==> src/rtl/uart_pkg.sv <==
// uart_pkg: definitions shared by the UART transmitter and receiver.
//   uart_state_e   : serializer/deserializer frame state
//   UART_DATA_BITS : data bits per frame
//   uart_parity()  : even-parity bit of one data byte (XOR reduction)
package uart_pkg;

  localparam int UART_DATA_BITS = 8;

  typedef enum logic [2:0] {
    ST_IDLE   = 3'd0,
    ST_START  = 3'd1,
    ST_DATA   = 3'd2,
    ST_PARITY = 3'd3,
    ST_STOP   = 3'd4
  } uart_state_e;

  function automatic logic uart_parity(input logic [UART_DATA_BITS-1:0] data);
    return ^data;
  endfunction

endpackage

==> src/rtl/uart_tx_fifo.sv <==
// uart_tx_fifo: synchronous FIFO of bytes between the transmit handshake
// and the serializer. Read data is fall-through (head entry always visible).
// Ports:
//   clk, rstn_i      : clock, asynchronous active-low reset
//   push_i, data_i   : write request and byte
//   pop_i, data_o    : read request and head byte
//   full_o, empty_o  : occupancy flags
// A push on a full FIFO is taken when a pop happens in the same cycle.
module uart_tx_fifo
  import uart_pkg::*;
#(
  parameter int DEPTH = 8
) (
  input  logic                      clk,
  input  logic                      rstn_i,
  input  logic                      push_i,
  input  logic [UART_DATA_BITS-1:0] data_i,
  input  logic                      pop_i,
  output logic [UART_DATA_BITS-1:0] data_o,
  output logic                      full_o,
  output logic                      empty_o
);

  localparam int AW = $clog2(DEPTH);

  logic [UART_DATA_BITS-1:0] mem_q [DEPTH];
  // Pointers carry one extra wrap bit to tell full from empty.
  logic [AW:0] wr_ptr_q, wr_ptr_d;
  logic [AW:0] rd_ptr_q, rd_ptr_d;
  logic        do_push, do_pop;

  assign empty_o = (wr_ptr_q == rd_ptr_q);
  assign full_o  = (wr_ptr_q[AW] != rd_ptr_q[AW]) &&
                   (wr_ptr_q[AW-1:0] == rd_ptr_q[AW-1:0]);
  assign do_pop  = pop_i && !empty_o;
  assign do_push = push_i && (!full_o || do_pop);
  assign data_o  = mem_q[rd_ptr_q[AW-1:0]];

  always_comb begin
    wr_ptr_d = wr_ptr_q;
    rd_ptr_d = rd_ptr_q;
    if (do_push) wr_ptr_d = wr_ptr_q + 1'b1;
    if (do_pop)  rd_ptr_d = rd_ptr_q + 1'b1;
  end

  always_ff @(posedge clk or negedge rstn_i) begin
    if (!rstn_i) begin
      wr_ptr_q <= '0;
      rd_ptr_q <= '0;
    end else begin
      wr_ptr_q <= wr_ptr_d;
      rd_ptr_q <= rd_ptr_d;
    end
  end

  // Storage needs no reset: entries are only read after being written.
  always_ff @(posedge clk) begin
    if (do_push) mem_q[wr_ptr_q[AW-1:0]] <= data_i;
  end

endmodule

==> src/rtl/uart_tx.sv <==
// uart_tx: UART transmitter. Frame = start(0), 8 data bits LSB first,
// even parity, stop(1). One bit period = clk_div_i+1 clk cycles, the same
// divider convention as the receiver.
// Ports:
//   clk, rstn_i           : clock, asynchronous active-low reset
//   tx_enable_i           : enable; low aborts the current frame at once
//   clk_div_i[31:0]       : baud divider
//   tx_data_i, tx_valid_i : byte and valid; accepted when valid && ready
//   tx_ready_o            : a byte can be accepted this cycle
//   tx_busy_o             : registered, frame in progress
//   tx_o                  : registered serial line, idle high
// Build option: define UART_TX_FIFO_EN to place a FIFO_DEPTH-entry byte
// FIFO in front of the serializer (back-to-back frames, ready = !full).
// Handshake: a byte transfers on the rising edge where tx_valid_i and
// tx_ready_o are both high; tx_data_i is sampled only on that edge and
// tx_valid_i may change freely while tx_ready_o is low.
module uart_tx
  import uart_pkg::*;
#(
  parameter int FIFO_DEPTH = 8
) (
  input  logic        clk,
  input  logic        rstn_i,
  input  logic        tx_enable_i,
  input  logic [31:0] clk_div_i,
  input  logic [7:0]  tx_data_i,
  input  logic        tx_valid_i,
  output logic        tx_ready_o,
  output logic        tx_busy_o,
  output logic        tx_o
);

  if (FIFO_DEPTH < 2 || (FIFO_DEPTH & (FIFO_DEPTH - 1)) != 0) begin : g_bad_fifo_depth
    $error("uart_tx: FIFO_DEPTH must be a power of two >= 2");
  end

  uart_state_e               state_q, state_d;
  logic [31:0]               baud_cnt_q, baud_cnt_d;
  logic [UART_DATA_BITS-1:0] shift_q, shift_d;
  logic [2:0]                bit_cnt_q, bit_cnt_d;
  logic                      parity_q, parity_d;
  logic                      tx_q, tx_d;
  logic                      busy_q, busy_d;

  logic                      baud_tick;
  logic                      byte_avail;  // a byte is available to start a frame
  logic                      load;        // start a frame with load_data
  logic [UART_DATA_BITS-1:0] load_data;

`ifdef UART_TX_FIFO_EN
  logic fifo_full, fifo_empty, fifo_push;

  assign tx_ready_o = !fifo_full;
  assign fifo_push  = tx_valid_i && tx_ready_o;
  assign byte_avail = !fifo_empty;

  uart_tx_fifo #(
    .DEPTH(FIFO_DEPTH)
  ) u_fifo (
    .clk    (clk),
    .rstn_i (rstn_i),
    .push_i (fifo_push),
    .data_i (tx_data_i),
    .pop_i  (load),
    .data_o (load_data),
    .full_o (fifo_full),
    .empty_o(fifo_empty)
  );
`else
  // Ready already implies IDLE, so no byte is ever offered at end of STOP.
  assign tx_ready_o = tx_enable_i && (state_q == ST_IDLE);
  assign byte_avail = tx_valid_i && tx_ready_o;
  assign load_data  = tx_data_i;
`endif

  assign baud_tick = (baud_cnt_q == clk_div_i);

  always_comb begin
    state_d    = state_q;
    baud_cnt_d = baud_cnt_q;
    shift_d    = shift_q;
    bit_cnt_d  = bit_cnt_q;
    parity_d   = parity_q;
    load       = 1'b0;
    if (!tx_enable_i) begin
      state_d    = ST_IDLE;
      baud_cnt_d = '0;
    end else begin
      if (state_q != ST_IDLE) baud_cnt_d = baud_tick ? '0 : baud_cnt_q + 32'd1;
      unique case (state_q)
        ST_IDLE: begin
          baud_cnt_d = '0;
          load       = byte_avail;
        end
        ST_START:  if (baud_tick) state_d = ST_DATA;
        ST_DATA: begin
          if (baud_tick) begin
            shift_d   = shift_q >> 1;
            parity_d  = parity_q ^ shift_q[0];
            bit_cnt_d = bit_cnt_q + 3'd1;
            if (bit_cnt_q == 3'(UART_DATA_BITS - 1)) state_d = ST_PARITY;
          end
        end
        ST_PARITY: if (baud_tick) state_d = ST_STOP;
        ST_STOP: begin
          if (baud_tick) begin
            state_d = ST_IDLE;
            load    = byte_avail;  // chain the next frame with no idle gap
          end
        end
        default:   state_d = ST_IDLE;
      endcase
      if (load) begin
        state_d    = ST_START;
        shift_d    = load_data;
        bit_cnt_d  = '0;
        parity_d   = 1'b0;
        baud_cnt_d = '0;
      end
    end
    // Line level is derived from the next state so tx_o lines up with state_q.
    tx_d = 1'b1;
    unique case (state_d)
      ST_START:  tx_d = 1'b0;
      ST_DATA:   tx_d = shift_d[0];
      ST_PARITY: tx_d = parity_d;
      default:   tx_d = 1'b1;
    endcase
    busy_d = (state_d != ST_IDLE);
  end

  always_ff @(posedge clk or negedge rstn_i) begin
    if (!rstn_i) begin
      state_q    <= ST_IDLE;
      baud_cnt_q <= '0;
      shift_q    <= '0;
      bit_cnt_q  <= '0;
      parity_q   <= 1'b0;
      tx_q       <= 1'b1;
      busy_q     <= 1'b0;
    end else begin
      state_q    <= state_d;
      baud_cnt_q <= baud_cnt_d;
      shift_q    <= shift_d;
      bit_cnt_q  <= bit_cnt_d;
      parity_q   <= parity_d;
      tx_q       <= tx_d;
      busy_q     <= busy_d;
    end
  end

  assign tx_o      = tx_q;
  assign tx_busy_o = busy_q;

endmodule
==> config.mk <==
export PLATFORM = asap7
export DESIGN_NAME = uart_tx
export DESIGN_NICKNAME = d
export VERILOG_FILES = /design/src/rtl/uart_pkg.sv /design/src/rtl/uart_tx_fifo.sv /design/src/rtl/uart_tx.sv
export SDC_FILE = /design/constraint.sdc
export NUM_CORES = 1
export LEC_CHECK = 0
export BUFFER_PORTS_ARGS = -buffer_cell BUFx2_ASAP7_75t_R
export CAP_MARGIN = 10
export CELL_PAD_IN_SITES_DETAIL_PLACEMENT = 1
export CELL_PAD_IN_SITES_GLOBAL_PLACEMENT = 1
export CORE_MARGIN = 1
export CORE_UTILIZATION = 40
export CORNER = BC
export DETAILED_ROUTE_END_ITERATION = 10
export PLACE_DENSITY_LB_ADDON = 0.12
export SYNTH_ARGS = -nofsm -noshare
export SYNTH_HDL_FRONTEND = slang
export SYNTH_SLANG_ARGS = --single-unit
export TNS_END_PERCENT = 30
==> constraint.sdc <==
# times in ps, capacitances in fF
create_clock -name clk -period 683 [get_ports clk]
set_clock_uncertainty 10 [all_clocks]
set_input_delay 102.45 -clock clk [delete_from_list [all_inputs] [get_ports clk]]
set_output_delay 102.45 -clock clk [all_outputs]
set_load 1 [all_outputs]
== Yosys cells after proc, flatten, opt, wreduce, memory -nomap -nowiden ==
Cells that the tools add are included.

* Register bits: 49
* Input bits: 44
* Output and inout bits: 3
* Logic and storage cells: 57

* Add/sub/neg operators: 2
* Equality and inequality tests: 10
* Multiplexer cells: 28
* Bitwise gates (word level): 1
* Reductions and logical operators: 8

{| class="wikitable"
|+ Operators with widths
! kind !! count
|-
| 2-to-1 mux 32 bit || 5
|-
| adder 32 x 1 -> 32 bit (second input constant) || 1
|-
| == test 32 bit || 1
|-
| 2-to-1 mux 3 bit || 10
|-
| 2-to-1 mux 8 bit || 3
|-
| case mux 3 bit (5 select lines) || 1
|-
| == test 3 x 2 -> 1 bit (second input constant) || 4
|-
| 2-to-1 mux 1 bit || 7
|-
| == test 3 x 1 -> 1 bit (second input constant) || 2
|-
| == test 3 bit (second input constant) || 2
|-
| nonzero test 3 bit || 2
|-
| != test 4 x 1 -> 1 bit (second input constant) || 1
|-
| nonzero test 2 bit || 2
|-
| adder 3 x 1 -> 3 bit (second input constant) || 1
|-
| logical NOT 3 bit || 1
|-
| case mux 1 bit (3 select lines) || 1
|-
| AND reduction 3 bit || 1
|-
| logical AND 1 bit || 2
|-
| case mux 1 bit (2 select lines) || 1
|-
| XOR 1 bit || 1
|}

== Depth between registers and ports, before layout ==
Gate-level depths: netlist (run 1).

* Depth in word-level cells: 10
* Mapped depth: 10
* Depth with buffers taken out: 8

== Worst setup path after synthesis (run 1) ==
Ideal clock, no wire load.

* Path type: input -> register
* Start: input clk_div_i[8]
* End: register busy_q (netlist: tx_busy_o)
* Setup time: 14.7 ps
* Data arrival time: 289.3 ps
* Setup slack: 369.1 ps
* Cell stages on the path: 9
* Buffers on the path: 2
* Cells stage by stage: AND2x2 -> OR5x1 -> OR5x1 -> OR4x1 -> BUFx3 -> OAI21x1 -> OA21x2 -> BUFx2 -> OR3x1

* Cells in the longest elaborated chain, start to end: 7
* Elaborated cells between the ends (all ways): 12
* Those cells by class: 1 x eq/ne; 10 x mux; 1 x reduce/logical

{| class="wikitable"
|+ RTL lines
! what !! RTL line !! source
|-
| from (decl) || uart_tx.sv:25 || <nowiki>input logic [31:0] clk_div_i,</nowiki>
|-
| == test 32 bit (*) || uart_tx.sv:76 || <nowiki>assign baud_tick = (baud_cnt_q == clk_div_i);</nowiki>
|-
| 2-to-1 mux 1 bit || uart_tx.sv:106 || <nowiki>if (baud_tick) begin</nowiki>
|-
| case mux 1 bit (2 select lines) || uart_tx.sv:90 || <nowiki>unique case (state_q)</nowiki>
|-
| 2-to-1 mux 1 bit || uart_tx.sv:85 || <nowiki>if (!tx_enable_i) begin</nowiki>
|-
| 2-to-1 mux 3 bit (*) || uart_tx.sv:113 || <nowiki>if (load) begin</nowiki>
|-
| 2-to-1 mux 3 bit (*) || uart_tx.sv:85 ||
|-
| net state_d[0] || uart_tx.sv:37 || <nowiki>uart_state_e state_q, state_d;</nowiki>
|-
| nonzero test 3 bit (*) || uart_tx.sv:129 || <nowiki>busy_d = (state_d != ST_IDLE);</nowiki>
|-
| net busy_d || uart_tx.sv:43 || <nowiki>logic busy_q, busy_d;</nowiki>
|-
| to (signal assigned) || uart_tx.sv:148 || <nowiki>busy_q <= busy_d;</nowiki>
|-
| to (decl) || uart_tx.sv:43 ||
|}

Mark *: on every way through the listed nets, which the timed path passes. The rest lies on a longest branch. The select of a mux whose other input is x is not followed.
A chain may end at the register's enable or synchronous reset.

== Worst setup path in the final report (run 1) ==
* Start: input clk_div_i[7]
* End: register baud_cnt_q[17]

* Cells in the longest elaborated chain, start to end: 6
* Elaborated cells between the ends (all ways): 10
* Those cells by class: 2 x eq/ne; 8 x mux

{| class="wikitable"
|+ RTL lines
! what !! RTL line !! source
|-
| == test 32 bit (*) || uart_tx.sv:76 ||
|-
| 2-to-1 mux 1 bit or 2-to-1 mux 32 bit (tied branches) || uart_tx.sv:106, uart_tx.sv:89 ||
|-
| case mux 1 bit (2 select lines) or 2-to-1 mux 32 bit (tied branches) || uart_tx.sv:90, uart_tx.sv:89 ||
|-
| 2-to-1 mux 1 bit or 2-to-1 mux 32 bit (tied branches) || uart_tx.sv:85, uart_tx.sv:90 ||
|-
| 2-to-1 mux 32 bit (*) || uart_tx.sv:113 ||
|-
| 2-to-1 mux 32 bit (*) || uart_tx.sv:85 ||
|-
| net baud_cnt_d[17] || uart_tx.sv:38 || <nowiki>logic [31:0] baud_cnt_q, baud_cnt_d;</nowiki>
|-
| to (signal assigned) || uart_tx.sv:143 || <nowiki>baud_cnt_q <= baud_cnt_d;</nowiki>
|-
| to (decl) || uart_tx.sv:38 ||
|}

Marked as above.

==> results of run 1 <==
-- power groups by stage --
stage          Combinational (mW)  Clock [mW]  Sequential [mW]
2_1_floorplan              0.0272           0           0.0759
3_3_place_gp               0.0387           0           0.0765
3_5_place_dp               0.0390           0           0.0764
4_1_cts                    0.0391      0.0611           0.0744
5_1_grt                    0.0410      0.0650           0.0745
6_report                   0.0390      0.0593           0.0743
-- cell families (layout without fill, tap and decap cells) --
group           after synthesis  count (layout)  share of synthesized area, %
simple gates                184             184                          37.0
flops                        49              49                          38.8
xor+xnor                     36              36                          12.1
buf+inv                      35              74                          4.26
compound gates               29              29                          7.79
other cells                   1              49                        0.0913
-- stage by stage --
| step | instances | total power, mW |
|---|---|---|
| finish | 501 | 0.173 |
| global route | 501 | 0.181 |
| CTS | 501 | 0.175 |
| detailed placement | 494 | 0.115 |
| global placement | 494 | 0.115 |
| floorplan | 382 | 0.103 |
-- worst max path at each step --
stage	end	slack, ps	depth (start not counted)
floorplan	tx_busy_o$_DFF_PN0_	369	9
global placement	baud_cnt_q[17]$_DFF_PN0_	289	7
detailed placement	baud_cnt_q[17]$_DFF_PN0_	286	7
CTS	baud_cnt_q[17]$_DFF_PN0_	335	7
global route	baud_cnt_q[17]$_DFF_PN0_	321	6
finish	baud_cnt_q[17]$_DFF_PN0_	327	7
-- state kept, by name, indices dropped and copies added (netlist names) --
register    flops
baud_cnt_q     32
bit_cnt_q       3
parity_q        1
shift_q         8
state_q         3
tx_busy_o       1
tx_o            1
-- critical path: cells and delay by family --
kind,cells,cell delay [ps]
buffers and inverters,1,11
XOR/XNOR,1,25
AO/OA/AOI/OAI,1,66
AND/OR/NAND/NOR,4,163
-- metal layers --
metal,up-vias,GRT usage [%],wire (um)
M5,0,2.55,32
M1,1295,-,-
M4,30,2.15,57
M2,1918,16.1,397
M6,0,0,0
M3,125,16.6,537
M7,-,0,0
-- cells in the final DEF, fill, tap and decap left out, types with 2 or more instances in the layout --
master        n
BUFx2        47
DFFASRHQNx1  49
OR4x1         7
NAND3x1       5
NAND2x1      35
OR5x1         6
BUFx4         5
AND5x1        9
INVx1        21
OR2x2        17
AOI22x1       2
AND2x2       18
TIEHIx1      49
XNOR2x2       3
AOI211x1      2
AND3x1       32
AND4x1       18
OR3x1        21
XOR2x2       33
OAI21x1       8
OA211x2       2
AO21x1        3
OA21x2        5
NOR2x1        8
AO221x1       2
NOR3x1        5
-- synth_stat cells, drive strengths merged, types with 9 or more instances --
cell and number:
OR3 22, NAND2 35, INV 21, XOR2 33, OR2 17, BUF 14, DFFASRHQN 49, AND2 19
AND3 32, AND4 18, AND5 9
-- area by class of cell --
class                           count  share of cell area (%)
Clock buffer                        7                    1.37
Tie cell                           49                    3.87
Inverter                           21                    1.66
Sequential cell                    49                    33.6
Tap cell                           80                    4.22
Timing Repair Buffer               46                    6.06
Multi-Input combinational cell    249                    49.2
==> results.yml, run 1 <==
sta:
  period_minus_slack_ps: 356
  timing.hold.ws_ps: 31.0
  maxSlewViolCount: 0
  maxSlewHeadroom_pct: 40.8
  worst_pin_slew_ps: 190
  hold_viol: 0
  setup_tns_ps: 0
  final.period_utilization_pct: 52.1
  setup_slack_ps: 327
  rsz0062_at_grt: "no"
  fmax_ghz: 2.81
  setup_viol: 0
worst_setup_path:
  crit_start: "clk_div_i[7]"
  crit_path_max_incr_delay_ps: 71
  reg2reg_to: "baud_cnt_q[17]$_DFF_PN0_"
  reg2reg_setup_slack_ps: 329
  crit_required_ps: 712
  cp-end-kind: "flip-flop"
  crit_type: "primary input to flip-flop"
  cp_common_cell: "AND3x1"
  worstRegToRegCells: 6
  start_kind: "primary input"
  worstReg2RegStart: "baud_cnt_q[1]$_DFF_PN0_"
  critical-path-slowest-cell: "NOR2x1"
  crit_path_cell_trace: "BUFx2 -> XOR2x2 -> AND5x1 -> AND3x1 -> AND3x1 -> NOR2x1 -> OA211x2"
  cp_max_fo: 32
  crit_arrival_ps: 385
worst_hold_path:
  min_to: "bit_cnt_q[2]$_DFFE_PN0P_"
  hold_depth: 1
  holdCritStartpoint: "bit_cnt_q[2]$_DFFE_PN0P_"
  hp-class: "flip-flop to flip-flop"
routing:
  route.vias.total: 3368
  drt-wirelength-per-cell_um: 2.05
  drc: 0
  ant_nets: 0
  drt-initial-drc-count: 83
  drt-total-wl_um: 1030
  viasPerCell: 6.72
  first_pass_iters: 3
finish:
  multiInputGateArea_sq_um: 27.2
  antenna_cells: 0
  drive_gt1_share_pct: 32.3
  register_area_sq_um: 18.6
  area_delta_synth_final_pct: 15.5
  design_area_sq_um: 55.3
  num-fill-cells: 765
  final_core_util_pct: 47.0
  nets: 465
clocking:
  clk_pin_slew_worst_paths_ps: 19
  clkSinkCount: 49
  cts_buffers: 5
  cts_resized: 0
  hold_buffers: 0
  root_buffer: "BUFx4"
  htreeDepth: 2
  cts_tree: "built"
  cts_setup_buffers: 0
  cts_buffer_depth: 2
  worstSkewPairLatency_ps: 44
synthesis:
  ys.warnings.count: 1
  netlist.area_leader.share_pct: 38.8
  async_flop_share_pct: 100
  synthCells: 334
  synth.distinct_cells: 35
  synth_area_per_cell_sq_um: 0.143
  ys_top_cells_by_area: "DFFASRHQNx1 (39%), XOR2x2 (11%), NAND2x1 (6.4%)"
  ys_ff_latch: 49
  synth_flop_cell: "DFFASRHQNx1"
  seq_area_frac_synth_pct: 38.8
  syn_area_sq_um: 47.9
  yosysTopAreaCell: "DFFASRHQNx1"
placed_design:
  gp_congestion: 0.539
  pre_cts_slack_ps: 286
  place_area_sq_um: 54.6
  io_buffers: 46
  place_hpwl_um: 806
pwr:
  switching_share_pct: 33.2
  p_switching_mw: 0.0572
  seq_power_share_pct: 43.1
  p_int_mw: 0.115
  p_clk_share_pct: 34.4
  power_frac_comb_pct: 22.6
  ir_drop_v: 0.00136
  leakage_nw: 27.7
  power_density_nw_per_um2: 3120
grt:
  grt_max_degree: 50
  grtUsageTotal_pct: 7.68
  first_global_vias: 3279
  grt.overflow.total: 0
  grt_pass1_wl_um: 1620
floorplanning:
  core_sq_um: 118
  initial_core_util_pct: 40.7
  die_w_um: 12.9
  die_area_sq_um: 167
  die-height_um: 12.9
  pin_count: 47
  num_rows: 40
status:
  status: "completed"
run:
  maxCapViolations: 0
Note: power is estimated with default switching activity, not from simulation.
==> inputs of run 2 (changes only) <==
--- a/config.mk
+++ b/config.mk
@@ -5,6 +5,7 @@
 export SDC_FILE = /design/constraint.sdc
 export NUM_CORES = 1
 export LEC_CHECK = 0
+export ABC_AREA = 1
 export BUFFER_PORTS_ARGS = -buffer_cell BUFx2_ASAP7_75t_R
 export CAP_MARGIN = 10
 export CELL_PAD_IN_SITES_DETAIL_PLACEMENT = 1
==> constraint.sdc (replaced) <==
# times in ps, capacitances in fF
create_clock -name clk -period 370 [get_ports clk]
set_clock_uncertainty 10 [all_clocks]
set_input_delay 55.5 -clock clk [delete_from_list [all_inputs] [get_ports clk]]
set_output_delay 55.5 -clock clk [all_outputs]
set_load 1 [all_outputs]
==> results.yml, run 2 <==
worst_setup_path:
  critical-path-slowest-cell: "DFFASRHQNx1"
  worstRegToRegCells: 13
  cpLargestDelayFamily: "simple AND/OR/NAND/NOR gates"
  crit_path_max_incr_delay_ps: 65
  cp-end-kind: "flip-flop"
  start_kind: "flip-flop"
  path_buf_inv: 2
  crit_path_cell_trace: "NOR2x2 -> AND2x4 -> NAND2x2 -> NOR2x2 -> NAND2x2 -> NOR2x2 -> NAND3x2 -> INVx3 -> NAND2x2 -> NOR2x2 -> INVx6 -> OAI21x1 -> AOI21x1"
  crit_type: "flip-flop to flip-flop"
  crit_arrival_ps: 310
  critical_path_cell_count: 13
  crit_required_ps: 392
  cp_max_fo: 12
  cp_common_cell: "NOR2x2"
placed_design:
  gp_congestion: 0.536
  io_buffers: 46
  place_area_sq_um: 67.8
  pre_cts_slack_ps: 80.7
  dp.cells: 655
  place_hpwl_um: 1010
sta:
  setup_tns_ps: 0
  period_minus_slack_ps: 288
  hold_viol: 0
  worst_pin_slew_ps: 182
  setup_slack_ps: 82.5
  fmax_ghz: 3.48
  maxSlewHeadroom_pct: 43.0
  timing.hold.ws_ps: 12.2
  final.period_utilization_pct: 77.7
  setup_viol: 0
  rsz0062_at_grt: "no"
  maxSlewViolCount: 0
finish:
  final_core_util_pct: 45.9
  final_cells: 663
  antenna_cells: 0
  reg_top3: "baud_cnt_q (32), shift_q (8)"
  largest_reg_flops: 32
  drive_gt1_share_pct: 27.4
  nets: 616
  final_common_cell: "INVx1"
  area_delta_synth_final_pct: 12.1
  design_area_sq_um: 68.6
  layout_common_cells: "INVx1 (82), NAND2x1 (76), NOR2x1 (70)"
  top_register: "baud_cnt_q"
synthesis:
  ys_top_cells_by_area: "DFFASRHQNx1 (30%), NAND2x1 (11%), NOR2x1 (10%)"
  synthAdderAreaFrac_pct: 0
  synth-simple-area-share_pct: 38.1
  async_flop_share_pct: 100
  netlist.area_leader.share_pct: 30.3
  synth_area_per_cell_sq_um: 0.127
  yosys.cell_count.top_type: "INVx1"
  seq_area_frac_synth_pct: 30.3
  synth_flop_cell: "DFFASRHQNx1"
  yosysTopAreaCell: "DFFASRHQNx1"
  ys_top_cells_by_count: "INVx1 (82), NAND2x1 (76), NOR2x1 (70)"
  synth.distinct_cells: 38
  synth_xor_area_share_pct: 10.9
  ys_ff_latch: 49
  synthCells: 483
  synth_comb_area_leader: "simple AND/OR/NAND/NOR gates"
  syn_area_sq_um: 61.3
  synth_compound_area_share_pct: 11.6
  ys.warnings.count: 1
clocking:
  cts_resized: 0
  root_buffer: "BUFx4"
  clkSinkCount: 49
  cts_buffer_depth: 2
  htreeDepth: 2
  cts_setup_buffers: 0
  cts_buffers: 5
  clk_pin_slew_worst_paths_ps: 21
  hold_buffers: 0
  cts_tree: "built"
  worstSkewPairLatency_ps: 46
routing:
  route.vias.total: 4030
  drc: 0
  drt-wirelength-per-cell_um: 1.85
  drt-total-wl_um: 1230
  first_pass_iters: 3
  viasPerCell: 6.08
  ant_nets: 0
  drt-initial-drc-count: 62
worst_hold_path:
  hold_depth: 2
  hp-class: "primary input to flip-flop"
floorplanning:
  die-height_um: 14.4
  core_sq_um: 150
  pin_count: 47
  die_w_um: 14.4
  num_rows: 45
  initial_core_util_pct: 40.9
  die_area_sq_um: 207
grt:
  grt_pass1_wl_um: 1960
  grt.overflow.total: 0
  grtUsageTotal_pct: 7.53
  grt_max_degree: 50
  first_global_vias: 4050
pwr:
  power_mw: 0.328
  leakage_nw: 35.0
  ir_drop_v: 0.00162
  power_density_nw_per_um2: 4770
status:
  status: "completed"
run:
  maxCapViolations: 0
==> run 2: logic make-up after synthesis <==
kind of cell              Yosys count
AOI/OAI and AO/OA                  62
xor gates and xnor gates           41
buffers and inverters              99
DFF                                49
other                               1
and+or+nand+nor                   231
==> run 2: path summary, 6_finish.rpt <==
| path | start | end | slack, ps |
|---|---|---|---|
| worst min-delay path | tx_data_i[7] | shift_q[7]$_DFFE_PN0P_ | 12 |
| worst max-delay path | baud_cnt_q[1]$_DFF_PN0_ | baud_cnt_q[30]$_DFF_PN0_ | 82 |
| max in group asynchronous | rstn_i | tx_o$_DFF_PN1_ | 267 |
| worst min register to register | bit_cnt_q[2]$_DFFE_PN0P_ | bit_cnt_q[2]$_DFFE_PN0P_ | 31 |
| min in group asynchronous | rstn_i | parity_q$_DFF_PN0_ | 33 |
| worst max register to register | baud_cnt_q[1]$_DFF_PN0_ | baud_cnt_q[30]$_DFF_PN0_ | 82 |
==> run 2: layer usage <==
metal  up-vias  track usage (%)  wire [um]
M1        1622                -          -
M2        2248             16.1        501
M3         131             16.2        636
M4          29             2.02         53
M5           0             2.12         37
M6           0                0          0
M7           -                0          0
==> run 2: where the power goes <==
part	total, mW	internal, mW	switching (mW)
combinational	0.0874	0.0368	0.0506
clock	0.118	0.0496	0.0679
sequential	0.123	0.120	0.00294
total	0.328	0.206	0.122
==> run 2: area by class of cell <==
cell class / count / area, sq um
fill: 1044 / 80.9
multi-input combinational: 334 / 37.1
sequential: 49 / 18.6
inverter: 87 / 3.99
timing repair buffer: 46 / 3.35
tap: 90 / 2.62
tie: 49 / 2.14
clock buffer: 7 / 0.758
clock inverter: 1 / 0.0729
==> inputs of run 3 (changes only) <==
--- a/config.mk
+++ b/config.mk
@@ -5,7 +5,7 @@
 export SDC_FILE = /design/constraint.sdc
 export NUM_CORES = 1
 export LEC_CHECK = 0
-export ABC_AREA = 1
+export ABC_AREA = 0
 export BUFFER_PORTS_ARGS = -buffer_cell BUFx2_ASAP7_75t_R
 export CAP_MARGIN = 10
 export CELL_PAD_IN_SITES_DETAIL_PLACEMENT = 1
==> constraint.sdc (replaced) <==
# times in ps, capacitances in fF
create_clock -name clk -period 290 [get_ports clk]
set_clock_uncertainty 10 [all_clocks]
set_input_delay 43.5 -clock clk [delete_from_list [all_inputs] [get_ports clk]]
set_output_delay 43.5 -clock clk [all_outputs]
set_load 1 [all_outputs]
==> results.yml, run 3 (synthesized netlist as in run 1, its figures left out) <==
sta:
  rsz0062_at_grt: "no"
  setup_slack_ps: 8.57
  worst_pin_slew_ps: 88.8
  fmax_ghz: 3.55
  period_minus_slack_ps: 281
  setup_viol: 0
  final.period_utilization_pct: 97.0
  hold_viol: 0
  maxSlewHeadroom_pct: 72.3
  maxSlewViolCount: 0
  timing.hold.ws_ps: 1.53
worst_setup_path:
  crit_path_cell_trace: "BUFx3 -> NAND2x1 -> AND5x1 -> AND4x1 -> AND3x1 -> NOR2x1 -> BUFx3 -> AND3x1"
  cp_max_fo: 14
  critical-path-slowest-cell: "DFFASRHQNx1"
  start_kind: "flip-flop"
  crit_path_max_incr_delay_ps: 63
  crit_required_ps: 320
  crit_arrival_ps: 312
  worstRegToRegCells: 8
  crit_type: "flip-flop to flip-flop"
  cp-end-kind: "flip-flop"
floorplanning:
  core_sq_um: 118
  die-height_um: 12.9
  initial_core_util_pct: 40.7
  die_area_sq_um: 167
  pin_count: 47
  die_w_um: 12.9
  num_rows: 40
finish:
  multiInputGateArea_sq_um: 27.2
  register_area_sq_um: 18.6
  reg_top3: "baud_cnt_q (32), shift_q (8)"
  drive_gt1_share_pct: 36.2
  area_delta_synth_final_pct: 20.5
  layout_common_cells: "DFFASRHQNx1 (49), TIEHIx1 (49), BUFx2 (48)"
  num-fill-cells: 814
  top_register: "baud_cnt_q"
  nets: 492
  design_area_sq_um: 57.7
  largest_reg_flops: 32
  antenna_cells: 0
  final_cells: 527
grt:
  grt_pass1_wl_um: 1720
  grtUsageTotal_pct: 8.14
  grt_max_degree: 35
  first_global_vias: 3505
  grt.overflow.total: 0
clocking:
  worstSkewPairLatency_ps: 44
  htreeDepth: 2
  cts_buffer_depth: 2
  root_buffer: "BUFx4"
  cts_tree: "built"
  cts_resized: 0
  cts_buffers: 5
  clk_pin_slew_worst_paths_ps: 21
  cts_setup_buffers: 0
  hold_buffers: 1
  clkSinkCount: 49
worst_hold_path:
  hold_depth: 3
  hp-class: "primary input to flip-flop"
routing:
  route.vias.total: 3479
  drt-initial-drc-count: 90
  first_pass_iters: 4
  viasPerCell: 6.60
  ant_nets: 0
  drt-wirelength-per-cell_um: 2.07
  drt-total-wl_um: 1090
  drc: 0
placed_design:
  gp_congestion: 0.542
  pre_cts_slack_ps: 11.6
  place_hpwl_um: 886
  io_buffers: 46
  dp.cells: 519
  place_area_sq_um: 56.8
run:
  maxCapViolations: 0
status:
  status: "completed"
pwr:
  ir_drop_v: 0.00280
  leakage_nw: 31.3
  power_density_nw_per_um2: 7210
run 3: worst max-delay path: cells and delay by family, from the launching register on:
kind,cells,cell delay [ps]
AND/OR/NAND/NOR,6,145
flip-flops,1,63
buffers and inverters,2,55
run 3: power by group:
part           internal (mW)  total, mW  switching [mW]
Combinational         0.0458     0.0970          0.0511
Sequential             0.167      0.174         0.00702
Clock                 0.0650      0.145          0.0800
Total                  0.278      0.416           0.138
run 3: path summary, 6_finish.rpt:
check                                         start                  endpoint  slack, ps
max reg2reg                 baud_cnt_q[8]$_DFF_PN0_  baud_cnt_q[12]$_DFF_PN0_          9
min in group asynchronous                    rstn_i       tx_busy_o$_DFF_PN0_          5
min reg2reg                bit_cnt_q[2]$_DFFE_PN0P_  bit_cnt_q[2]$_DFFE_PN0P_         33
min                                    tx_data_i[1]    shift_q[1]$_DFFE_PN0P_          2
max                         baud_cnt_q[8]$_DFF_PN0_  baud_cnt_q[12]$_DFF_PN0_          9
max in group asynchronous                    rstn_i  baud_cnt_q[14]$_DFF_PN0_        199
run 3: metrics by stage:
step	power [mW]	TNS (ps)	util [%]
after CTS	0.419	0	48.9
after global placement	0.274	0	48.2
final	0.416	0	49.0
after floorplan	0.243	-8.70	-
after detailed placement	0.276	0	48.2
after global routing	0.430	0	49.0
run 3: layer usage:
metal	GRT usage [%]	routed length, um	vias to the layer above
M4	2.20	67	31
M2	17.1	408	1977
M5	1.98	29	0
M3	18.2	584	123
M1	-	-	1348
M6	0	0	0
M7	0	0	-
run 3: layout make-up:
type	count	area share, %
tap	80	4.04
tie	49	3.71
timing repair buffer	73	9.96
multi-input combinational	249	47.2
clock buffer	6	1.29
sequential	49	32.2
inverter	21	1.59
